This run uses the ASAP7 PDK with modified .lib files. The gates' delay, capacitance and power values were changed, so the results differ from those of the original ASAP7. The other PDK files (.lef, .gds, wire RC) are unchanged.

### config.mk
export PLATFORM = asap7
export DESIGN_NAME = spi_flash_ip
export DESIGN_NICKNAME = d
export VERILOG_FILES = /design/src/rtl/spi_flash_ip.sv
export SDC_FILE = /design/constraint.sdc
export NUM_CORES = 1
export LEC_CHECK = 0
export BUFFER_PORTS_ARGS = -buffer_cell BUFx2_ASAP7_75t_R
export CORE_ASPECT_RATIO = 0.6
export CORE_MARGIN = 1
export CORE_UTILIZATION = 25
export CORNER = WC
export CTS_CLUSTER_DIAMETER = 40
export DETAILED_ROUTE_END_ITERATION = 12
export PLACE_DENSITY_LB_ADDON = 0.2
export SYNTH_ARGS = -nofsm -noshare
export SYNTH_HDL_FRONTEND = slang
export SYNTH_SLANG_ARGS = --single-unit
export WC_NLDM_LIB_FILES = /design/modified/asap7sc7p5t_AO_RVT_SS_nldm_211120.lib /design/modified/asap7sc7p5t_INVBUF_RVT_SS_nldm_220122.lib /design/modified/asap7sc7p5t_OA_RVT_SS_nldm_211120.lib /design/modified/asap7sc7p5t_SIMPLE_RVT_SS_nldm_211120.lib /design/modified/asap7sc7p5t_SEQ_RVT_SS_nldm_220123.lib
### constraint.sdc
# times in ps, capacitances in fF
create_clock -name clk -period 700 [get_ports clk]
set_input_delay 105 -clock clk [delete_from_list [all_inputs] [get_ports clk]]
set_output_delay 105 -clock clk [all_outputs]
set_load 1 [all_outputs]
### src/rtl/spi_flash_ip.sv
// Register-mapped SPI flash master: one mode-0 transfer of command, 24-bit
// address and up to four data bytes, read or written depending on the command.
module spi_flash_ip #(
  parameter int CLK_DIV = 1
) (
  input  logic        clk,
  input  logic        rst,
  input  logic        wr_en,
  input  logic        rd_en,
  input  logic [7:0]  addr,
  input  logic [31:0] wdata,
  output logic [31:0] rdata,
  output logic        spi_cs_n,
  output logic        spi_clk,
  output logic        spi_mosi,
  input  logic        spi_miso
);

  typedef enum logic [1:0] {IDLE, CMD, ADDR, DATA} state_t;

  localparam int DIVW = (CLK_DIV > 1) ? $clog2(CLK_DIV) : 1;
  localparam logic [DIVW-1:0] DIV_LAST = DIVW'(CLK_DIV - 1);
  localparam logic [7:0] READ_CMD = 8'h03;

  state_t           r_state;
  logic [7:0]       r_cmd;
  logic [23:0]      r_faddr;
  logic [2:0]       r_len;
  logic [31:0]      r_txData;
  logic [31:0]      r_rxData;
  logic [31:0]      r_rdata;
  logic             r_done;
  logic             r_pending;
  logic             r_isRead;
  logic [63:0]      r_shift;
  logic [6:0]       r_totalBits;
  logic [6:0]       r_bitCnt;
  logic [DIVW-1:0]  r_divCnt;
  logic             r_csN;
  logic             r_sclk;
  logic             r_mosi;

  logic [2:0]       w_lenEff;
  logic [31:0]      w_txAligned;
  logic             w_busy;
  logic             w_start;
  logic             w_tick;
  logic             w_lastBit;

  // Lengths 5-7 behave as 4; transmit data is left-aligned so the shift
  // register always emits command, address, then data from bit 63.
  assign w_lenEff    = (r_len > 3'd4) ? 3'd4 : r_len;
  assign w_txAligned = r_txData << (6'd32 - {w_lenEff, 3'b000});
  assign w_busy      = (r_state != IDLE);
  assign w_start     = wr_en && (addr == 8'h0C) && wdata[0] && !w_busy && !r_pending;
  assign w_tick      = (r_divCnt == DIV_LAST);
  assign w_lastBit   = (r_bitCnt == (r_totalBits - 7'd1));

  assign rdata    = r_rdata;
  assign spi_cs_n = r_csN;
  assign spi_clk  = r_sclk;
  assign spi_mosi = r_mosi;

  always_ff @(posedge clk) begin
    if (rst) begin
      r_state     <= IDLE;
      r_cmd       <= '0;
      r_faddr     <= '0;
      r_len       <= '0;
      r_txData    <= '0;
      r_rxData    <= '0;
      r_rdata     <= '0;
      r_done      <= 1'b0;
      r_pending   <= 1'b0;
      r_isRead    <= 1'b0;
      r_shift     <= '0;
      r_totalBits <= '0;
      r_bitCnt    <= '0;
      r_divCnt    <= '0;
      r_csN       <= 1'b1;
      r_sclk      <= 1'b0;
      r_mosi      <= 1'b0;
    end else begin
      if (wr_en) begin
        case (addr)
          8'h00:   r_cmd    <= wdata[7:0];
          8'h04:   r_faddr  <= wdata[23:0];
          8'h08:   r_len    <= wdata[2:0];
          8'h14:   r_txData <= wdata;
          default: ;
        endcase
      end

      if (rd_en) begin
        case (addr)
          8'h00:   r_rdata <= {24'b0, r_cmd};
          8'h04:   r_rdata <= {8'b0, r_faddr};
          8'h08:   r_rdata <= {29'b0, r_len};
          8'h0C:   r_rdata <= {30'b0, r_done, w_busy};
          8'h10:   r_rdata <= r_rxData;
          8'h14:   r_rdata <= r_txData;
          default: r_rdata <= '0;
        endcase
      end

      // Fields are captured here so later register writes cannot disturb the transfer.
      if (w_start) begin
        r_pending   <= 1'b1;
        r_isRead    <= (r_cmd == READ_CMD);
        r_shift     <= {r_cmd, r_faddr, (r_cmd == READ_CMD) ? 32'd0 : w_txAligned};
        r_totalBits <= 7'd32 + {1'b0, w_lenEff, 3'b000};
        r_done      <= 1'b0;
        if (r_cmd == READ_CMD)
          r_rxData <= '0;
      end

      if (r_pending) begin
        r_pending <= 1'b0;
        r_state   <= CMD;
        r_csN     <= 1'b0;
        r_sclk    <= 1'b0;
        r_mosi    <= r_shift[63];
        r_divCnt  <= '0;
        r_bitCnt  <= '0;
      end else if (w_busy) begin
        if (!w_tick) begin
          r_divCnt <= r_divCnt + DIVW'(1);
        end else begin
          r_divCnt <= '0;
          if (!r_sclk) begin
            r_sclk <= 1'b1;
            if (r_isRead && (r_state == DATA))
              r_rxData <= {r_rxData[30:0], spi_miso};
          end else begin
            r_sclk <= 1'b0;
            if (w_lastBit) begin
              r_state <= IDLE;
              r_csN   <= 1'b1;
              r_mosi  <= 1'b0;
              r_done  <= 1'b1;
            end else begin
              r_bitCnt <= r_bitCnt + 7'd1;
              r_shift  <= {r_shift[62:0], 1'b0};
              r_mosi   <= r_shift[62];
              if (r_bitCnt == 7'd7)
                r_state <= ADDR;
              else if (r_bitCnt == 7'd31)
                r_state <= DATA;
            end
          end
        end
      end
    end
  end

endmodule

### asap7_excerpts/config.mk
# From asap7/config.mk (excerpt)
# A value set with ?= is a default, which the design's own settings replace.
export DONT_USE_CELLS          = *x1p*_ASAP7* *xp*_ASAP7*
export DONT_USE_CELLS          += SDF* ICG*
export MIN_ROUTING_LAYER       ?= M2
export MIN_CLK_ROUTING_LAYER   ?= M4
export MAX_ROUTING_LAYER       ?= M7
### asap7_excerpts/tech.lef
# From asap7/lef/asap7_tech_1x_201209.lef (excerpt)
LAYER M1
  TYPE ROUTING ;
  DIRECTION VERTICAL ;
  PITCH 0.036 ;
  WIDTH 0.018 ;
END M1
LAYER M2
  TYPE ROUTING ;
  DIRECTION HORIZONTAL ;
  WIDTH 0.018 ;
  PITCH 0.045 0.036 ;
END M2
LAYER M3
  TYPE ROUTING ;
  DIRECTION VERTICAL ;
  PITCH 0.036 ;
  WIDTH 0.018 ;
END M3
LAYER M4
  TYPE ROUTING ;
  DIRECTION HORIZONTAL ;
  PITCH 0.048 ;
  WIDTH 0.024 ;
END M4
LAYER M5
  TYPE ROUTING ;
  DIRECTION VERTICAL ;
  PITCH 0.048 ;
  WIDTH 0.024 ;
END M5
LAYER M6
  TYPE ROUTING ;
  DIRECTION HORIZONTAL ;
  PITCH 0.064 ;
  WIDTH 0.032 ;
END M6
LAYER M7
  TYPE ROUTING ;
  DIRECTION VERTICAL ;
  PITCH 0.064 ;
  WIDTH 0.032 ;
  TYPE ROUTING ;
  DIRECTION VERTICAL ;
END M7
# From asap7/lef/asap7sc7p5t_28_R_1x_220121a.lef (excerpt)
SITE asap7sc7p5t
  CLASS CORE ;
  SIZE 0.054 BY 0.270 ;
END asap7sc7p5t
### asap7_excerpts/setRC.tcl
# From asap7/setRC.tcl (excerpt)
# kohm/um and fF/um, for estimates until the routed wires are extracted.
set_layer_rc -layer M2 -resistance 4.62311E-02 -capacitance 1.84542E-01
set_layer_rc -layer M3 -resistance 3.63251E-02 -capacitance 1.53955E-01
set_layer_rc -layer M4 -resistance 2.03083E-02 -capacitance 1.89434E-01
set_layer_rc -layer M5 -resistance 1.93005E-02 -capacitance 1.71593E-01
set_layer_rc -layer M6 -resistance 1.18619E-02 -capacitance 1.76146E-01
set_layer_rc -layer M7 -resistance 1.25311E-02 -capacitance 1.47030E-01
set_wire_rc -signal -resistance 3.23151E-02 -capacitance 1.73323E-01
set_wire_rc -clock -resistance 5.13971E-02 -capacitance 1.44549E-01
### asap7_excerpts/modified/cells.lib
/* Modified .lib (not the original ASAP7 values) */
/* An excerpt, not the whole library; the values are the modified ones that the flow read. Cells:
   for some kinds of gate, the type with the most total area after synthesis (run 1). It also covers
   part of the worst setup path after synthesis (run 1). Some of that path's arcs have their delay
   table, with only the index points near the path's slews and loads. Of an arc's conditions, only
   those that set its delay on the path are kept. The other tables are samples, cut to their first
   index points. All files have the units and conditions of the first. Other cells, attributes and
   tables are omitted. */
/* /design/modified/asap7sc7p5t_AO_RVT_SS_nldm_211120.lib (modified) */
library (asap7sc7p5t_AO_RVT_SS_nldm_211120) {
  delay_model : table_lookup;
  capacitive_load_unit (1,ff);
  leakage_power_unit : "1pW";
  time_unit : "1ps";
  voltage_unit : "1V";
  nom_voltage : 0.63;
  lu_table_template (delay_template_7x7_x1) {
    variable_1 : input_net_transition;
    variable_2 : total_output_net_capacitance;
  }
  cell (AO21x1_ASAP7_75t_R) {
    area : 0.08748;
    leakage_power () {
      value : 1563.66;
    }
    pin (Y) {
      direction : output;
      function : "(A1 * A2) + (B)";
      max_capacitance : 46.08;
      timing () {
        related_pin : "A1";
        timing_sense : positive_unate;
        timing_type : combinational;
        cell_rise (delay_template_7x7_x1) {
          index_1 ("5, 10");
          index_2 ("0.72, 1.44, 2.88");
          values ( \
            "29.6818, 35.9979, 47.6346", \
            "31.2007, 37.5205, 49.1555" \
          );
        }
      }
    }
    pin (A1) {
      direction : input;
      capacitance : 0.668858;
      rise_capacitance : 0.668858;
      fall_capacitance : 0.659178;
    }
    pin (A2) {
      direction : input;
      capacitance : 0.686728;
      rise_capacitance : 0.686418;
      fall_capacitance : 0.686728;
    }
    pin (B) {
      direction : input;
      capacitance : 0.687883;
      rise_capacitance : 0.682943;
      fall_capacitance : 0.687883;
    }
  }
}
/* /design/modified/asap7sc7p5t_INVBUF_RVT_SS_nldm_220122.lib (modified) */
library (asap7sc7p5t_INVBUF_RVT_SS_nldm_211120) {
  lu_table_template (delay_template_7x7_x1) {
    variable_1 : input_net_transition;
    variable_2 : total_output_net_capacitance;
  }
  power_lut_template (power_template_7x7_x1) {
    variable_1 : input_transition_time;
    variable_2 : total_output_net_capacitance;
  }
  cell (BUFx2_ASAP7_75t_R) {
    area : 0.0729;
    leakage_power () {
      value : 1942.48;
    }
    pin (Y) {
      direction : output;
      function : "A";
      max_capacitance : 92.16;
      internal_power () {
        related_pin : "A";
        rise_power (power_template_7x7_x1) {
          index_1 ("5, 10");
          index_2 ("1.44, 2.88");
          values ( \
            "0.164321, 0.171805", \
            "0.162049, 0.169283" \
          );
        }
      }
    }
    pin (A) {
      direction : input;
      capacitance : 0.64832;
      rise_capacitance : 0.64832;
      fall_capacitance : 0.64816;
    }
  }
  cell (BUFx3_ASAP7_75t_R) {
    area : 0.08748;
    pin (Y) {
      direction : output;
      function : "A";
      max_capacitance : 92.16;
      timing () {
        related_pin : "A";
        timing_sense : positive_unate;
        timing_type : combinational;
        cell_fall (delay_template_7x7_x1) {
          index_1 ("10, 20, 40, 80");
          index_2 ("2.88, 5.76, 11.52");
          values ( \
            "28.6258, 34.0404, 43.6332", \
            "32.1372, 37.5652, 47.1659", \
            "38.7872, 44.2356, 53.8323", \
            "49.2678, 54.9547, 64.7658" \
          );
        }
      }
    }
    pin (A) {
      direction : input;
      capacitance : 0.752265;
      rise_capacitance : 0.7522;
      fall_capacitance : 0.752265;
    }
  }
  cell (INVx1_ASAP7_75t_R) {
    area : 0.04374;
    leakage_power () {
      value : 1166.81;
    }
    pin (Y) {
      direction : output;
      function : "!A";
      max_capacitance : 46.08;
      timing () {
        related_pin : "A";
        timing_sense : negative_unate;
        timing_type : combinational;
        cell_rise (delay_template_7x7_x1) {
          index_1 ("5, 10");
          index_2 ("0.72, 1.44, 2.88");
          values ( \
            "15.2021, 22.3736, 36.5344", \
            "17.9094, 25.1304, 39.3074" \
          );
        }
      }
    }
    pin (A) {
      direction : input;
      capacitance : 0.520889;
      rise_capacitance : 0.520889;
      fall_capacitance : 0.520301;
    }
  }
}
/* /design/modified/asap7sc7p5t_OA_RVT_SS_nldm_211120.lib (modified) */
library (asap7sc7p5t_OA_RVT_SS_nldm_211120) {
  lu_table_template (delay_template_7x7_x1) {
    variable_1 : input_net_transition;
    variable_2 : total_output_net_capacitance;
  }
  power_lut_template (power_template_7x7_x1) {
    variable_1 : input_transition_time;
    variable_2 : total_output_net_capacitance;
  }
  cell (OA211x2_ASAP7_75t_R) {
    area : 0.11664;
    leakage_power () {
      value : 1975.35;
    }
    pin (Y) {
      direction : output;
      function : "(A1 * B * C) + (A2 * B * C)";
      max_capacitance : 92.16;
      timing () {
        related_pin : "B";
        timing_sense : positive_unate;
        timing_type : combinational;
        when : "(A1 * A2 * C)";
        cell_fall (delay_template_7x7_x1) {
          index_1 ("40, 80");
          index_2 ("1.44, 2.88");
          values ( \
            "67.1797, 73.647", \
            "82.9891, 89.2855" \
          );
        }
      }
      internal_power () {
        related_pin : "C";
        when : "(!A1 * A2 * B)";
        rise_power (power_template_7x7_x1) {
          index_1 ("5, 10");
          index_2 ("1.44, 2.88");
          values ( \
            "0.13411, 0.137624", \
            "0.133479, 0.137004" \
          );
        }
      }
    }
    pin (A1) {
      direction : input;
      capacitance : 0.402741;
      rise_capacitance : 0.400548;
      fall_capacitance : 0.402741;
    }
    pin (A2) {
      direction : input;
      capacitance : 0.428449;
      rise_capacitance : 0.428449;
      fall_capacitance : 0.428048;
    }
    pin (B) {
      direction : input;
      capacitance : 0.324798;
      rise_capacitance : 0.324798;
      fall_capacitance : 0.320342;
    }
    pin (C) {
      direction : input;
      capacitance : 0.333889;
      rise_capacitance : 0.333889;
      fall_capacitance : 0.327759;
    }
  }
  cell (OA21x2_ASAP7_75t_R) {
    area : 0.10206;
    pin (Y) {
      direction : output;
      function : "(A1 * B) + (A2 * B)";
      max_capacitance : 92.16;
      timing () {
        related_pin : "A2";
        timing_sense : positive_unate;
        timing_type : combinational;
        cell_fall (delay_template_7x7_x1) {
          index_1 ("40, 80, 160, 320");
          index_2 ("1.44, 2.88");
          values ( \
            "48.3072, 53.7907", \
            "59.1027, 64.7922", \
            "73.3524, 79.3926", \
            "92.185, 98.8526" \
          );
        }
      }
    }
    pin (A1) {
      direction : input;
      capacitance : 0.456574;
      rise_capacitance : 0.452415;
      fall_capacitance : 0.456574;
    }
    pin (A2) {
      direction : input;
      capacitance : 0.483202;
      rise_capacitance : 0.483202;
      fall_capacitance : 0.482509;
    }
    pin (B) {
      direction : input;
      capacitance : 0.473131;
      rise_capacitance : 0.473131;
      fall_capacitance : 0.467737;
    }
  }
}
/* /design/modified/asap7sc7p5t_SIMPLE_RVT_SS_nldm_211120.lib (modified) */
library (asap7sc7p5t_SIMPLE_RVT_SS_nldm_211120) {
  lu_table_template (delay_template_7x7_x1) {
    variable_1 : input_net_transition;
    variable_2 : total_output_net_capacitance;
  }
  cell (AND2x2_ASAP7_75t_R) {
    area : 0.08748;
    leakage_power () {
      value : 3432.86;
    }
    pin (Y) {
      direction : output;
      function : "(A * B)";
      max_capacitance : 92.16;
      timing () {
        related_pin : "A";
        timing_sense : positive_unate;
        timing_type : combinational;
        cell_rise (delay_template_7x7_x1) {
          index_1 ("5, 10, 20");
          index_2 ("1.44, 2.88, 5.76");
          values ( \
            "27.765, 33.3322, 43.1376", \
            "29.1641, 34.7286, 44.5409", \
            "31.7345, 37.2816, 47.0909" \
          );
        }
      }
    }
    pin (A) {
      direction : input;
      capacitance : 0.460921;
      rise_capacitance : 0.460921;
      fall_capacitance : 0.450269;
    }
    pin (B) {
      direction : input;
      capacitance : 0.5051;
      rise_capacitance : 0.504585;
      fall_capacitance : 0.5051;
    }
  }
  cell (NAND2x1_ASAP7_75t_R) {
    area : 0.08748;
    leakage_power () {
      value : 1315.67;
    }
    pin (Y) {
      direction : output;
      function : "(!A) + (!B)";
      max_capacitance : 46.08;
      timing () {
        related_pin : "A";
        timing_sense : negative_unate;
        timing_type : combinational;
        cell_rise (delay_template_7x7_x1) {
          index_1 ("5, 10");
          index_2 ("0.72, 1.44");
          values ( \
            "17.6626, 23.2631", \
            "19.6026, 25.2513" \
          );
        }
      }
    }
    pin (A) {
      direction : input;
      capacitance : 1.11913;
      rise_capacitance : 1.11913;
      fall_capacitance : 1.07983;
    }
    pin (B) {
      direction : input;
      capacitance : 1.11858;
      rise_capacitance : 1.11847;
      fall_capacitance : 1.11858;
    }
  }
  cell (NOR2x1_ASAP7_75t_R) {
    area : 0.08748;
    leakage_power () {
      value : 1866.49;
    }
    pin (Y) {
      direction : output;
      function : "(!A * !B)";
      max_capacitance : 46.08;
      timing () {
        related_pin : "A";
        timing_sense : negative_unate;
        timing_type : combinational;
        cell_rise (delay_template_7x7_x1) {
          index_1 ("5, 10, 20");
          index_2 ("0.72, 1.44, 2.88");
          values ( \
            "21.0565, 28.0781, 41.9682", \
            "23.521, 30.5947, 44.5418", \
            "27.7873, 34.9139, 48.9459" \
          );
        }
      }
    }
    pin (A) {
      direction : input;
      capacitance : 0.883793;
      rise_capacitance : 0.858306;
      fall_capacitance : 0.883793;
    }
    pin (B) {
      direction : input;
      capacitance : 0.898315;
      rise_capacitance : 0.898315;
      fall_capacitance : 0.896695;
    }
  }
  cell (OR5x1_ASAP7_75t_R) {
    area : 0.11664;
    leakage_power () {
      value : 1178.49;
    }
    pin (Y) {
      direction : output;
      function : "(A) + (B) + (C) + (D) + (E)";
      max_capacitance : 46.08;
      timing () {
        related_pin : "B";
        timing_sense : positive_unate;
        timing_type : combinational;
        cell_fall (delay_template_7x7_x1) {
          index_1 ("20, 40");
          index_2 ("0.72, 1.44, 2.88");
          values ( \
            "108.38, 119.976, 138.305", \
            "114.395, 126.011, 144.315" \
          );
        }
      }
    }
    pin (A) {
      direction : input;
      capacitance : 0.594161;
      rise_capacitance : 0.594161;
      fall_capacitance : 0.5916;
    }
    pin (B) {
      direction : input;
      capacitance : 0.534729;
      rise_capacitance : 0.527059;
      fall_capacitance : 0.534729;
    }
    pin (C) {
      direction : input;
      capacitance : 0.532829;
      rise_capacitance : 0.522843;
      fall_capacitance : 0.532829;
    }
    pin (D) {
      direction : input;
      capacitance : 0.534403;
      rise_capacitance : 0.522642;
      fall_capacitance : 0.534403;
    }
    pin (E) {
      direction : input;
      capacitance : 0.580154;
      rise_capacitance : 0.567176;
      fall_capacitance : 0.580154;
    }
  }
  cell (XNOR2x1_ASAP7_75t_R) {
    area : 0.17496;
    pin (Y) {
      direction : output;
      function : "(A * B) + (!A * !B)";
      max_capacitance : 46.08;
      timing () {
        related_pin : "A";
        timing_sense : positive_unate;
        timing_type : combinational;
        when : "B";
        cell_fall (delay_template_7x7_x1) {
          index_1 ("80, 160, 320");
          index_2 ("0.72, 1.44");
          values ( \
            "64.0761, 69.3458", \
            "80.3655, 85.9384", \
            "100.423, 106.539" \
          );
        }
      }
    }
    pin (A) {
      direction : input;
      capacitance : 1.5742;
      rise_capacitance : 1.5607;
      fall_capacitance : 1.5742;
    }
    pin (B) {
      direction : input;
      capacitance : 1.58417;
      rise_capacitance : 1.57766;
      fall_capacitance : 1.58417;
    }
  }
  cell (XNOR2x2_ASAP7_75t_R) {
    area : 0.16038;
    leakage_power () {
      value : 5444.73;
    }
    pin (Y) {
      direction : output;
      function : "(A * B) + (!A * !B)";
      max_capacitance : 92.16;
    }
    pin (A) {
      direction : input;
      capacitance : 1.01948;
      rise_capacitance : 1.01856;
      fall_capacitance : 1.01948;
    }
    pin (B) {
      direction : input;
      capacitance : 0.970434;
      rise_capacitance : 0.970434;
      fall_capacitance : 0.874222;
    }
  }
}
/* /design/modified/asap7sc7p5t_SEQ_RVT_SS_nldm_220123.lib (modified) */
library (asap7sc7p5t_SEQ_RVT_SS_nldm_220123) {
  lu_table_template (delay_template_7x7) {
    variable_1 : input_net_transition;
    variable_2 : total_output_net_capacitance;
  }
  power_lut_template (passive_power_template_7x1) {
    variable_1 : input_transition_time;
  }
  cell (DFFHQNx1_ASAP7_75t_R) {
    area : 0.2916;
    leakage_power () {
      value : 2990.83;
    }
    pin (QN) {
      direction : output;
      function : "IQN";
      max_capacitance : 46.08;
      timing () {
        related_pin : "CLK";
        timing_sense : non_unate;
        timing_type : rising_edge;
        cell_fall (delay_template_7x7) {
          index_1 ("5, 10");
          index_2 ("2.88, 5.76");
          values ( \
            "154.463, 187.021", \
            "157.578, 190.145" \
          );
        }
      }
    }
    pin (CLK) {
      direction : input;
      capacitance : 0.482369;
      rise_capacitance : 0.482292;
      fall_capacitance : 0.482369;
      internal_power () {
        when : "(!D * !QN)";
        fall_power (passive_power_template_7x1) {
          index_1 ("5, 10");
          values ( \
            "0.419711, 0.417755" \
          );
        }
      }
    }
    pin (D) {
      direction : input;
      capacitance : 0.566704;
      rise_capacitance : 0.566704;
      fall_capacitance : 0.56015;
    }
    ff (IQN,IQNN) {
      clocked_on : "CLK";
      next_state : "!D";
    }
  }
}
Results with the modified .lib:
======== Use of the excerpt's cells after synthesis (run 1) ========
cells by type
  library cell                   count  total area (um^2)
  DFFHQNx1                       214    62.402
  OA211x2                        107    12.480
  BUFx2                          169    12.320
  NAND2x1                        106    9.273
  AND2x2                         82     7.173
  OA21x2                         57     5.817
  AO21x1                         56     4.899
  INVx1                          100    4.374
  OR5x1                          14     1.633
  XNOR2x2                        6      0.962
  NOR2x1                         9      0.787
  BUFx3                          4      0.350
  XNOR2x1                        1      0.175
  types not in the excerpt (22)  265    34.161
  all cells                      1190   156.808

======== Cell delays on the worst setup path before layout (run 1) ========
Ideal clock, no wire load.
launch
  path type ............................... reg2reg
  launch clock arrival .................... 0.0 ps
arc by arc
  library cell  arc      edges       input transition (ps)  fanout  load (fF)  arc delay (ps)
  DFFHQNx1      CLK->QN  rise->fall  0.0                    4       4.37       168.2
  XNOR2x1       A->Y     fall->fall  117.6                  2       1.36       76.5
  OA211x2       B->Y     fall->fall  53.9                   1       0.62       69.0
  OR4x1         C->Y     fall->fall  21.4                   6       3.61       130.5
  OA21x2        A2->Y    fall->fall  84.7                   1       0.75       57.2
  BUFx3         A->Y     fall->fall  17.7                   8       5.70       36.6
  OR5x1         B->Y     fall->fall  25.2                   1       0.75       110.5
  BUFx3         A->Y     fall->fall  43.5                   7       6.79       46.9
  OAI22x1       B1->Y    fall->rise  29.0                   1       0.57       23.3
at the end point
  arrival ................................. 718.7 ps
  data required time ...................... 649.0 ps
  setup slack ............................. -69.7 ps

Results with the modified .lib:
==> metrics.yaml, run 1 <==
synthTopCellsByArea: "DFFHQNx1 40%, OA211x2 8.0%, BUFx2 7.9%"
max_stage_delay_ps: 159
setup_violations: 0
pre_cts_slack_ps: 2.14
grt_overflow: 0
yosys-top-cells-count: "214 x DFFHQNx1, 169 x BUFx2, 107 x OA211x2, 106 x NAND2x1, 100 x INVx1"
grt_pass1_vias: 9528
syn_avg_cell_area_sq_um: 0.132
period_minus_slack_ps: 692
hpwl_microns: 2880
start_kind: "flip-flop"
diodes: 0
clockBufferDepth: 3
yosysTopAreaCellShare_pct: 39.8
drive_gt1_share_pct: 40.0
synth_cell_types: 35
clkLatencyLatePin_ps: 116
final_area_sq_um: 166
wl_per_cell_microns: 3.06
num_vias: 11200
worst_slack_ps: 8.29
synth-main-ff-cell: "DFFHQNx1"
grt_max_degree: 98
yosys_warnings: 1
initial_core_util_pct: 25.3
die_h_microns: 21.4
relSlewSlack_pct: 18.6
ys_seq_elements: 214
ant_nets: 0
powerDensity_mw_per_mm2: 3160
cp_cell_sequence: "XNOR2x1, OA211x2, OR4x1, BUFx3, OR2x6, BUFx6f, AO221x1, AOI21x1"
drtPass1Iterations: 4
yosysSeqAreaShare_pct: 39.8
final-hold-violation-count: 0
synth_nets: 1235
core_sq_um: 619
fin_crit_sh_pct: 98.8
clk_pin_slew_ps: 27
wirelength_microns: 4170
numCtsBuffers: 12
die_w_microns: 34.3
hold_class: "input pin to flip-flop"
worst_pin_slew_ps: 260
dpl_cell_area_sq_um: 161
critPathKind: "flip-flop to flip-flop"
path_max_fanout: 5
vias_per_cell: 8.21
skew_ps: 12.0
portBuffers: 79
grt_pass1_wl_microns: 6020
syn_area_sq_um: 157
rows: 71
clock.fmax_ghz: 1.45
drtIter0Drc: 301
gp_congestion: 0.551
grtUsageTotal_pct: 6.58
timing.hold.ws_ps: 21.3
cts_root_buffer: "BUFx8"
ir_drop_uv: 1580
max_cap_viol_count: 0
outcome: "completed"
fin_nets: 1226
netlist_instances: 1190
tritoncts: "built"
boundaryPins: 80
clock-sinks: 214
drc_errors: 0
yosysTopAreaCell: "DFFHQNx1"
cp-end-kind: "flip-flop"
rsz0062_at_grt: "true"
cts_hold_buffers: 0
drv_slew: 0
cpMaxStageDelayCell: "DFFHQNx1"
total_leakage_power_nw: 2500
async_flop_share_pct: 0
htreeDepth: 1
cp.required_ps: 767
yosysMostFrequentCell: "DFFHQNx1"
syn_to_final_growth_pct: 6.02
setup_tns_ps: 0
crit_arrival_ps: 759
dieArea_sq_um: 735
[worst max-delay path, delay by kind of cell, from the launching register on]
kind / cells / cell delay, ps
buf+inv: 2 / 77
flops: 1 / 159
compound gates: 3 / 157
simple gates: 2 / 177
xor+xnor: 1 / 71
[state kept, by name (all words and copies together), names as in the netlist]
signal       flops
r_bitCnt         7
r_cmd            8
r_done           1
r_faddr         24
r_isRead         1
r_len            3
r_pending        1
r_rxData        32
r_shift         64
r_state          2
r_totalBits      4
r_txData        32
rdata           32
spi_clk          1
spi_cs_n         1
spi_mosi         1
[cells in the final DEF (no fill, tap or decap), drive strengths merged]
cell type / instances
DFFHQN: 214
BUF: 166
OA211: 107
NAND2: 106
INV: 102
AND2: 82
OA21: 57
AO21: 56
OAI22: 55
OA222: 26
AOI21: 24
AND3: 23
OR3: 19
AO32: 17
AO22: 16
OR4: 14
AO221: 14
OR5: 14
OAI21: 13
OR2: 11
NOR2: 9
NAND3: 8
AOI211: 8
OA33: 7
XNOR2: 7
AND4: 3
AND5: 2
NOR3: 1
OA31: 1
XOR2: 1
OA22: 1
CKINVDC: 1
[repair_timing]
action	4_1_cts	5_1_grt
gates resized for setup	1	1
setup endpoints to repair	14	28
setup buffers	2	3
endpoints found under the hold margin	0	0
gates cloned	0	0
pin swaps	1	11
[stage by stage]
| step | util [%] | total power [W] | std cells |
|---|---|---|---|
| after floorplan | - | 0.000297 | 1190 |
| after global placement | 26.0 | 0.000307 | 1340 |
| after detailed placement | 26.0 | 0.000307 | 1340 |
| after CTS | 26.8 | 0.000529 | 1360 |
| after global routing | 26.9 | 0.000539 | 1363 |
| final | 26.9 | 0.000526 | 1363 |
[area by class of cell]
cell class / count / area (sq um)
Fill cell: 2636 / 453
Multi-Input combinational cell: 702 / 77.3
Sequential cell: 214 / 62.4
Timing Repair Buffer: 151 / 12.2
Tap cell: 178 / 5.19
Inverter: 100 / 4.46
Clock buffer: 15 / 4.14
Clock inverter: 3 / 0.467
[cell families (layout without fill, tap and decap cells)]
| logic type | Yosys count | in the layout | share of synthesized area, % |
|---|---|---|---|
| flip-flops | 214 | 214 | 39.8 |
| AO/OA/AOI/OAI | 402 | 402 | 31.2 |
| AND/OR/NAND/NOR | 292 | 292 | 17.2 |
| XOR/XNOR | 8 | 8 | 0.828 |
| buffers and inverters | 274 | 269 | 11.0 |
[final timing paths]
kind	from	end	cells past startpoint	slack [ps]
setup / recovery	r_bitCnt[6]	r_shift[61]	8	8
hold / removal	rd_en	rdata[8]	2	21
setup reg to reg	r_bitCnt[6]	r_shift[61]	8	8
hold reg to reg	r_shift[12]	r_shift[12]	2	143
[routing by layer]
metal	global-route usage [%]	routed length, microns	vias to the layer above
M4	1.69	298	63
M1	-	-	4162
M2	19.3	2180	6414
M5	0.955	83	0
M7	0	0	-
M3	10.3	1610	550
M6	0	0	0
[report_power, final]
part           internal, W  switching (W)  leakage, nW  total [W]
Clock             0.000119       0.000110         98.4   0.000229
Combinational    0.0000104      0.0000155         1890  0.0000277
Sequential        0.000268     0.00000155          517   0.000270
(Power assumes the default switching activity.)
==> run 2: changes to the inputs <==
Settings changed: PLACE_DENSITY from default to 0.43, PLACE_DENSITY_LB_ADDON 0.2 to default.
Results with the modified .lib:
==> run 2 against run 1 <==
  * Critical path depth up 1
  * The run now ends with slew limit, setup timing unresolved
  * First-iteration DRC count grew 4.3%
  * Final area is 0.99% higher
  * Combinational power barely moved
  * Non-clock buffer count rose by 8
  * Total power increased by 0.55%
  * Critical path type unchanged
  * Setup slack worse by 10 ps
==> metrics.yaml, run 2 (synthesis results as in run 1) <==
violations: "slew limit, setup timing"
initial_core_util_pct: 25.3  # unchanged
grt_pass1_vias: 9642  # was 9528
grt_overflow: 0  # unchanged
max_cap_viol_count: 0  # unchanged
hold_end: "r_txData[28]"  # was rdata[8]
crit_arrival_ps: 784  # was 759 ps
hpwl_microns: 2890  # was 2880 microns
top_register: "r_shift"  # unchanged
worst_pin_slew_ps: 321  # was 260 ps
start_kind: "flip-flop"  # unchanged
clockBufferDepth: 3  # unchanged
clkLatencyLatePin_ps: 119  # was 116 ps
setup_tns_ps: -10.5  # was 0 ps
clock.fmax_ghz: 1.42  # was 1.45 GHz
rows: 71  # unchanged
fin_cells: 1372  # was 1363
ir_drop_uv: 1970  # was 1580 uV
htreeDepth: 1  # unchanged
rrSetupSlack_ps: -2  # was 8 ps
gp_congestion: 0.555  # was 0.551
drc_errors: 0  # unchanged
dpl.cell_count: 1343  # was 1340
final-hold-violation-count: 0  # unchanged
die_h_microns: 21.4  # unchanged
dieArea_sq_um: 735  # unchanged
cpMaxStageDelayCell: "DFFHQNx1"  # unchanged
fillCellCount: 2679  # was 2636
layout_commonest_cell: "DFFHQNx1"  # unchanged
m4_length_microns: 320  # was 298 microns
wl_m2_microns: 2170  # was 2180 microns
drive_gt1_share_pct: 40.9  # was 40.0%
outcome: "complete, but fails checks"  # was completed
path_common_cell: "OA211x2"
multiInputGateArea_sq_um: 77.4  # was 77.3 sq um
drv_slew: 10  # was 0
clk_pin_slew_ps: 28  # was 27 ps
worst_slack_ps: -2.21  # was 8.29 ps
total_leakage_power_nw: 2570  # was 2500 nW
powerDensity_mw_per_mm2: 3150  # was 3160 mW/mm^2
ant_nets: 0  # unchanged
r2r_cells: 9  # was 8
cp-end-kind: "flip-flop"  # unchanged
clock-sinks: 214  # unchanged
crit_buf_inv: 3  # was 2
cp.required_ps: 782  # was 767 ps
period_minus_slack_ps: 702  # was 692 ps
largest_reg_flops: 64  # unchanged
cp_top_family: "compound AO/OA/AOI/OAI gates"  # was simple AND/OR/NAND/NOR gates
fin_crit_sh_pct: 100  # was 98.8%
portBuffers: 79  # unchanged
numCtsBuffers: 12  # unchanged
diodes: 0  # unchanged
core_sq_um: 619  # unchanged
wl_per_cell_microns: 3.07  # was 3.06 microns
vias_per_cell: 8.18  # was 8.21
hold_depth: 2  # unchanged
r2r-start: "r_bitCnt[6]"  # unchanged
num_vias: 11200  # about the same
path_max_fanout: 10  # was 5
drtIter0Drc: 314  # was 301
setup_violations: 10  # was 0
wirelength_microns: 4210  # was 4170 microns
die_w_microns: 34.3  # unchanged
critPathKind: "flip-flop to flip-flop"  # unchanged
tritoncts: "built"  # unchanged
hold_path_startpoint: "wdata[28]"  # was rd_en
boundaryPins: 80  # unchanged
cts_hold_buffers: 0  # unchanged
rsz0062_at_grt: "true"  # unchanged
reg2reg_to: "r_shift[41]"  # was r_shift[61]
cp_cell_sequence: "XNOR2x1, OA211x2, OR4x1, BUFx3, OAI21x1, BUFx2, BUFx4, OA211x2, OA21x2"  # was XNOR2x1, OA211x2, OR4x1, BUFx3, OR2x6, BUFx6f, AO221x1, AOI21x1
fin_nets: 1234  # was 1226
drtPass1Iterations: 4  # unchanged
syn_to_final_growth_pct: 7.07  # was 6.02%
grt_max_degree: 171  # was 98
skew_ps: 14.2  # was 12.0 ps
hold_class: "input pin to flip-flop"  # unchanged
ff_latch_area_sq_um: 62.4  # unchanged
max_stage_delay_ps: 159  # about the same
grtUsageTotal_pct: 6.61  # was 6.58%
grt_pass1_wl_microns: 6060  # was 6020 microns
relSlewSlack_pct: -0.337  # was 18.6%
layout_common_cells: "213 x DFFHQNx1, 123 x BUFx2, 107 x OA211x2"  # was 213 x DFFHQNx1, 124 x BUFx2, 107 x OA211x2
wl_m3_microns: 1640  # was 1610 microns
cts_root_buffer: "BUFx8"  # unchanged
-- run 2: cell types whose count changed in the layout (fill, tap and decap cells not counted), moves of 2 or more --
cell / change
BUFx6f: +3
BUFx12f: +3
BUFx10: +2
AO22x2: +5
BUFx4: +2
BUFx3: -2
BUFx5: +2
AO22x1: -5
-- run 2: layout make-up --
| type | instances | area share (%) |
|---|---|---|
| Clock buffer | 15 | 2.47 |
| Sequential cell | 214 | 37.2 |
| Inverter | 100 | 2.66 |
| Tap cell | 178 | 3.09 |
| Clock inverter | 4 | 0.269 |
| Timing Repair Buffer | 159 | 8.24 |
| Multi-Input combinational cell | 702 | 46.1 |
-- run 2: repair_timing --
action / 4_1_cts / 5_1_grt
gates cloned: 1 / 4
pin swaps: 1 / 5
gates resized for setup: 1 / 21
setup buffers: 1 / 4
setup endpoints to repair: 10 / 36
-- run 2: how the worst max path moves through the flow --
stage	start	to	slack [ps]	depth (start not counted)
2_1_floorplan	r_bitCnt[6]	r_shift[15]	-51	8
3_5_place_dp	r_bitCnt[6]	r_shift[37]	6	9
3_3_place_gp	r_bitCnt[6]	r_shift[50]	6	9
4_1_cts	r_bitCnt[6]	r_shift[20]	0.2	9
5_1_grt	r_totalBits[6]	spi_cs_n	-22	9
6_report	r_bitCnt[6]	r_shift[41]	-2	9
-- run 2: worst register-to-register path: cells and delay by family, from the launching register on --
| kind | cells | stage delay [ps] |
|---|---|---|
| compound gates | 4 | 194 |
| flops | 1 | 159 |
| buf+inv | 3 | 133 |
| simple gates | 1 | 107 |
| xor+xnor | 1 | 73 |
-- run 2: through the flow --
stage	cell area, sq um	worst slack [ps]	hold slack, ps	util (%)	total power, W
final	168	-2.21	24.2	27.1	0.000529
after global routing	168	-22.1	18.3	27.1	0.000541
after CTS	167	0.178	18.5	26.9	0.000533
after detailed placement	162	6.44	142	26.1	0.000307
after global placement	162	5.77	142	26.1	0.000307
after floorplan	157	-51.3	129	-	0.000297
-- run 2: layer usage --
| metal | global-route usage (%) | up-vias | share of wire (%) |
|---|---|---|---|
| M1 | - | 4180 | - |
| M2 | 19.5 | 6422 | 52 |
| M3 | 10.4 | 554 | 39 |
| M4 | 1.56 | 62 | 7.6 |
| M5 | 1.06 | 0 | 1.9 |
| M6 | 0 | 0 | 0 |
| M7 | 0 | - | 0 |
-- run 2: report_power, final --
| group | switching, W | total (W) | internal, W |
|---|---|---|---|
| Clock | 0.000111 | 0.000232 | 0.000121 |
| Sequential | 0.00000163 | 0.000270 | 0.000268 |
| Combinational | 0.0000152 | 0.0000276 | 0.0000105 |
| Total | 0.000128 | 0.000529 | 0.000399 |
==> run 3: changes to the inputs <==
Settings changed: RECOVER_POWER from default to 25.
Results with the modified .lib:
==> run 3 against run 2 <==
  * The run still ends with slew limit, setup timing unresolved
  * First-iteration DRC count unchanged
  * Routed wire length unchanged
  * Count of clock-buffer cells in the layout is the same
  * Global-route usage unchanged
  * Final cell count stayed put
  * Die area unchanged
  * Clock skew hardly changed
  * Highest routed layer unchanged
  * Setup slack hardly changed
  * Critical path depth stayed put
  * Total power barely moved
  * Flip-flop and latch count stayed put
  * Core utilization hardly changed
==> metrics.yaml, run 3 (synthesis results as in run 1) <==
outcome: "complete, but fails checks"  # unchanged
violations: "slew limit, setup timing"  # unchanged
crit_end: "r_shift[41]"  # unchanged
max_stage_delay_ps: 159  # about the same
layout_commonest_cell: "DFFHQNx1"  # unchanged
diodes: 0  # unchanged
ir_drop_uv: 1970  # unchanged
setup_violations: 10  # unchanged
crit_buf_inv: 3  # unchanged
initial_core_util_pct: 25.3  # unchanged
reg2reg_to: "r_shift[41]"  # unchanged
cpMaxStageDelayCell: "DFFHQNx1"  # unchanged
portBuffers: 79  # unchanged
largest_reg_flops: 64  # unchanged
drv_slew: 10  # unchanged
period_minus_slack_ps: 702  # about the same
numCtsBuffers: 12  # unchanged
clock-sinks: 214  # unchanged
core_sq_um: 619  # unchanged
grt_pass1_wl_microns: 6060  # unchanged
worst_pin_slew_ps: 321  # about the same
rows: 71  # unchanged
rrSetupSlack_ps: -2  # about the same
fillCellCount: 2679  # unchanged
vias_per_cell: 8.18  # about the same
wl_per_cell_microns: 3.07  # unchanged
r2r-start: "r_bitCnt[6]"  # unchanged
path_common_cell: "OA211x2"  # unchanged
hpwl_microns: 2890  # unchanged
clock.fmax_ghz: 1.42  # unchanged
clkPwrFrac_pct: 43.8  # about the same
fin_util_pct: 27.1  # about the same
syn_to_final_growth_pct: 7.02  # was 7.07%
grt_overflow: 0  # unchanged
drc_errors: 0  # unchanged
start_kind: "flip-flop"  # unchanged
fin_cells: 1372  # unchanged
p_int_w: 0.000399  # about the same
grt_max_degree: 171  # unchanged
combPwrFrac_pct: 5.2  # about the same
die_h_microns: 21.4  # unchanged
clk_pin_slew_ps: 28  # about the same
crit_arrival_ps: 784  # about the same
drtPass1Iterations: 4  # unchanged
top_register: "r_shift"  # unchanged
boundaryPins: 80  # unchanged
cp-end-kind: "flip-flop"  # unchanged
relSlewSlack_pct: -0.333  # was -0.337%
tritoncts: "built"  # unchanged
fin_nets: 1234  # unchanged
ant_nets: 0  # unchanged
dpl_cell_area_sq_um: 162  # unchanged
num_vias: 11200  # about the same
grt_pass1_vias: 9642  # unchanged
final-hold-violation-count: 0  # unchanged
pre_cts_slack_ps: 6.44  # unchanged
hold_class: "input pin to flip-flop"  # unchanged
path_max_fanout: 10  # unchanged
rsz0062_at_grt: "true"  # unchanged
startpoint: "r_bitCnt[6]"  # unchanged
power_w: 0.000529  # about the same
htreeDepth: 1  # unchanged
path_depth: 9  # unchanged
clockBufferDepth: 3  # unchanged
grtUsageTotal_pct: 6.61  # unchanged
worst_slack_ps: -2.21  # about the same
clkLatencyLatePin_ps: 119  # about the same
die_w_microns: 34.3  # unchanged
switching_share_pct: 24.2  # about the same
p_seq_share_pct: 51.0  # about the same
drtIter0Drc: 314  # unchanged
final_area_sq_um: 168  # about the same
fin_crit_sh_pct: 100  # about the same
total_leakage_power_nw: 2570  # about the same
max_cap_viol_count: 0  # unchanged
cp_top_family: "compound AO/OA/AOI/OAI gates"  # unchanged
wirelength_microns: 4210  # unchanged
cp_cell_sequence: "XNOR2x1, OA211x2, OR4x1, BUFx3, OAI21x1, BUFx2, BUFx4, OA211x2, OA21x2"  # unchanged
powerDensity_mw_per_mm2: 3150  # about the same
dieArea_sq_um: 735  # unchanged
cts_root_buffer: "BUFx8"  # unchanged
drive_gt1_share_pct: 40.9  # unchanged
critPathKind: "flip-flop to flip-flop"  # unchanged
dpl.cell_count: 1343  # unchanged
r2r_cells: 9  # unchanged
cp.required_ps: 782  # about the same
switching_power_w: 0.000128  # about the same
layout_common_cells: "213 x DFFHQNx1, 124 x BUFx2, 107 x OA211x2"  # was 213 x DFFHQNx1, 123 x BUFx2, 107 x OA211x2
skew_ps: 14.2  # about the same
gp_congestion: 0.555  # unchanged
## run 3: through the flow
stage / setup TNS (ps) / hold WS [ps]
4_1_cts: 0 / 18.5
3_5_place_dp: 0 / 142
3_3_place_gp: 0 / 142
2_1_floorplan: -973 / 129
5_1_grt: -811 / 18.3
6_report: -10.5 / 24.2
## run 3: area by class of cell
class / count / area, sq um / area share [%]
Clock buffer: 15 / 4.14 / 2.47
Clock inverter: 4 / 0.452 / 0.269
Inverter: 100 / 4.46 / 2.66
Multi-Input combinational cell: 702 / 77.4 / 46.1
Sequential cell: 214 / 62.4 / 37.2
Tap cell: 178 / 5.19 / 3.09
Timing Repair Buffer: 159 / 13.8 / 8.20
## run 3: how the worst min path moves through the flow
stage,cells after the start,start,endpoint
floorplan,2,rd_en,rdata[3]
global placement,2,r_shift[14],r_shift[14]
detailed placement,2,r_shift[11],r_shift[11]
CTS,2,wdata[28],r_txData[28]
global route,2,wdata[9],r_faddr[9]
finish,2,wdata[28],r_txData[28]
## run 3: what timing repair did
item / 4_1_cts / 5_1_grt
hold buffers: 0 / 0
resized for setup: 1 / 21
setup buffers: 1 / 4
pin swaps: 1 / 5
endpoints found under the hold margin: 0 / 0
cloned: 1 / 4
endpoints found under the setup margin: 10 / 36
## run 3: power groups by stage
stage	sequential (W)	combinational [W]	clock, W
after detailed placement	0.000279	0.0000278	0
after global routing	0.000269	0.0000294	0.000242
after CTS	0.000270	0.0000279	0.000235
after floorplan	0.000279	0.0000185	0
final	0.000270	0.0000276	0.000232
after global placement	0.000279	0.0000278	0
## run 3: metal layers
metal / up-vias / global-route usage (%) / routed length [microns]
M1: 4180 / - / -
M3: 554 / 10.4 / 1640
M7: - / 0 / 0
M2: 6427 / 19.5 / 2170
M5: 0 / 1.06 / 80
M4: 62 / 1.56 / 320
M6: 0 / 0 / 0
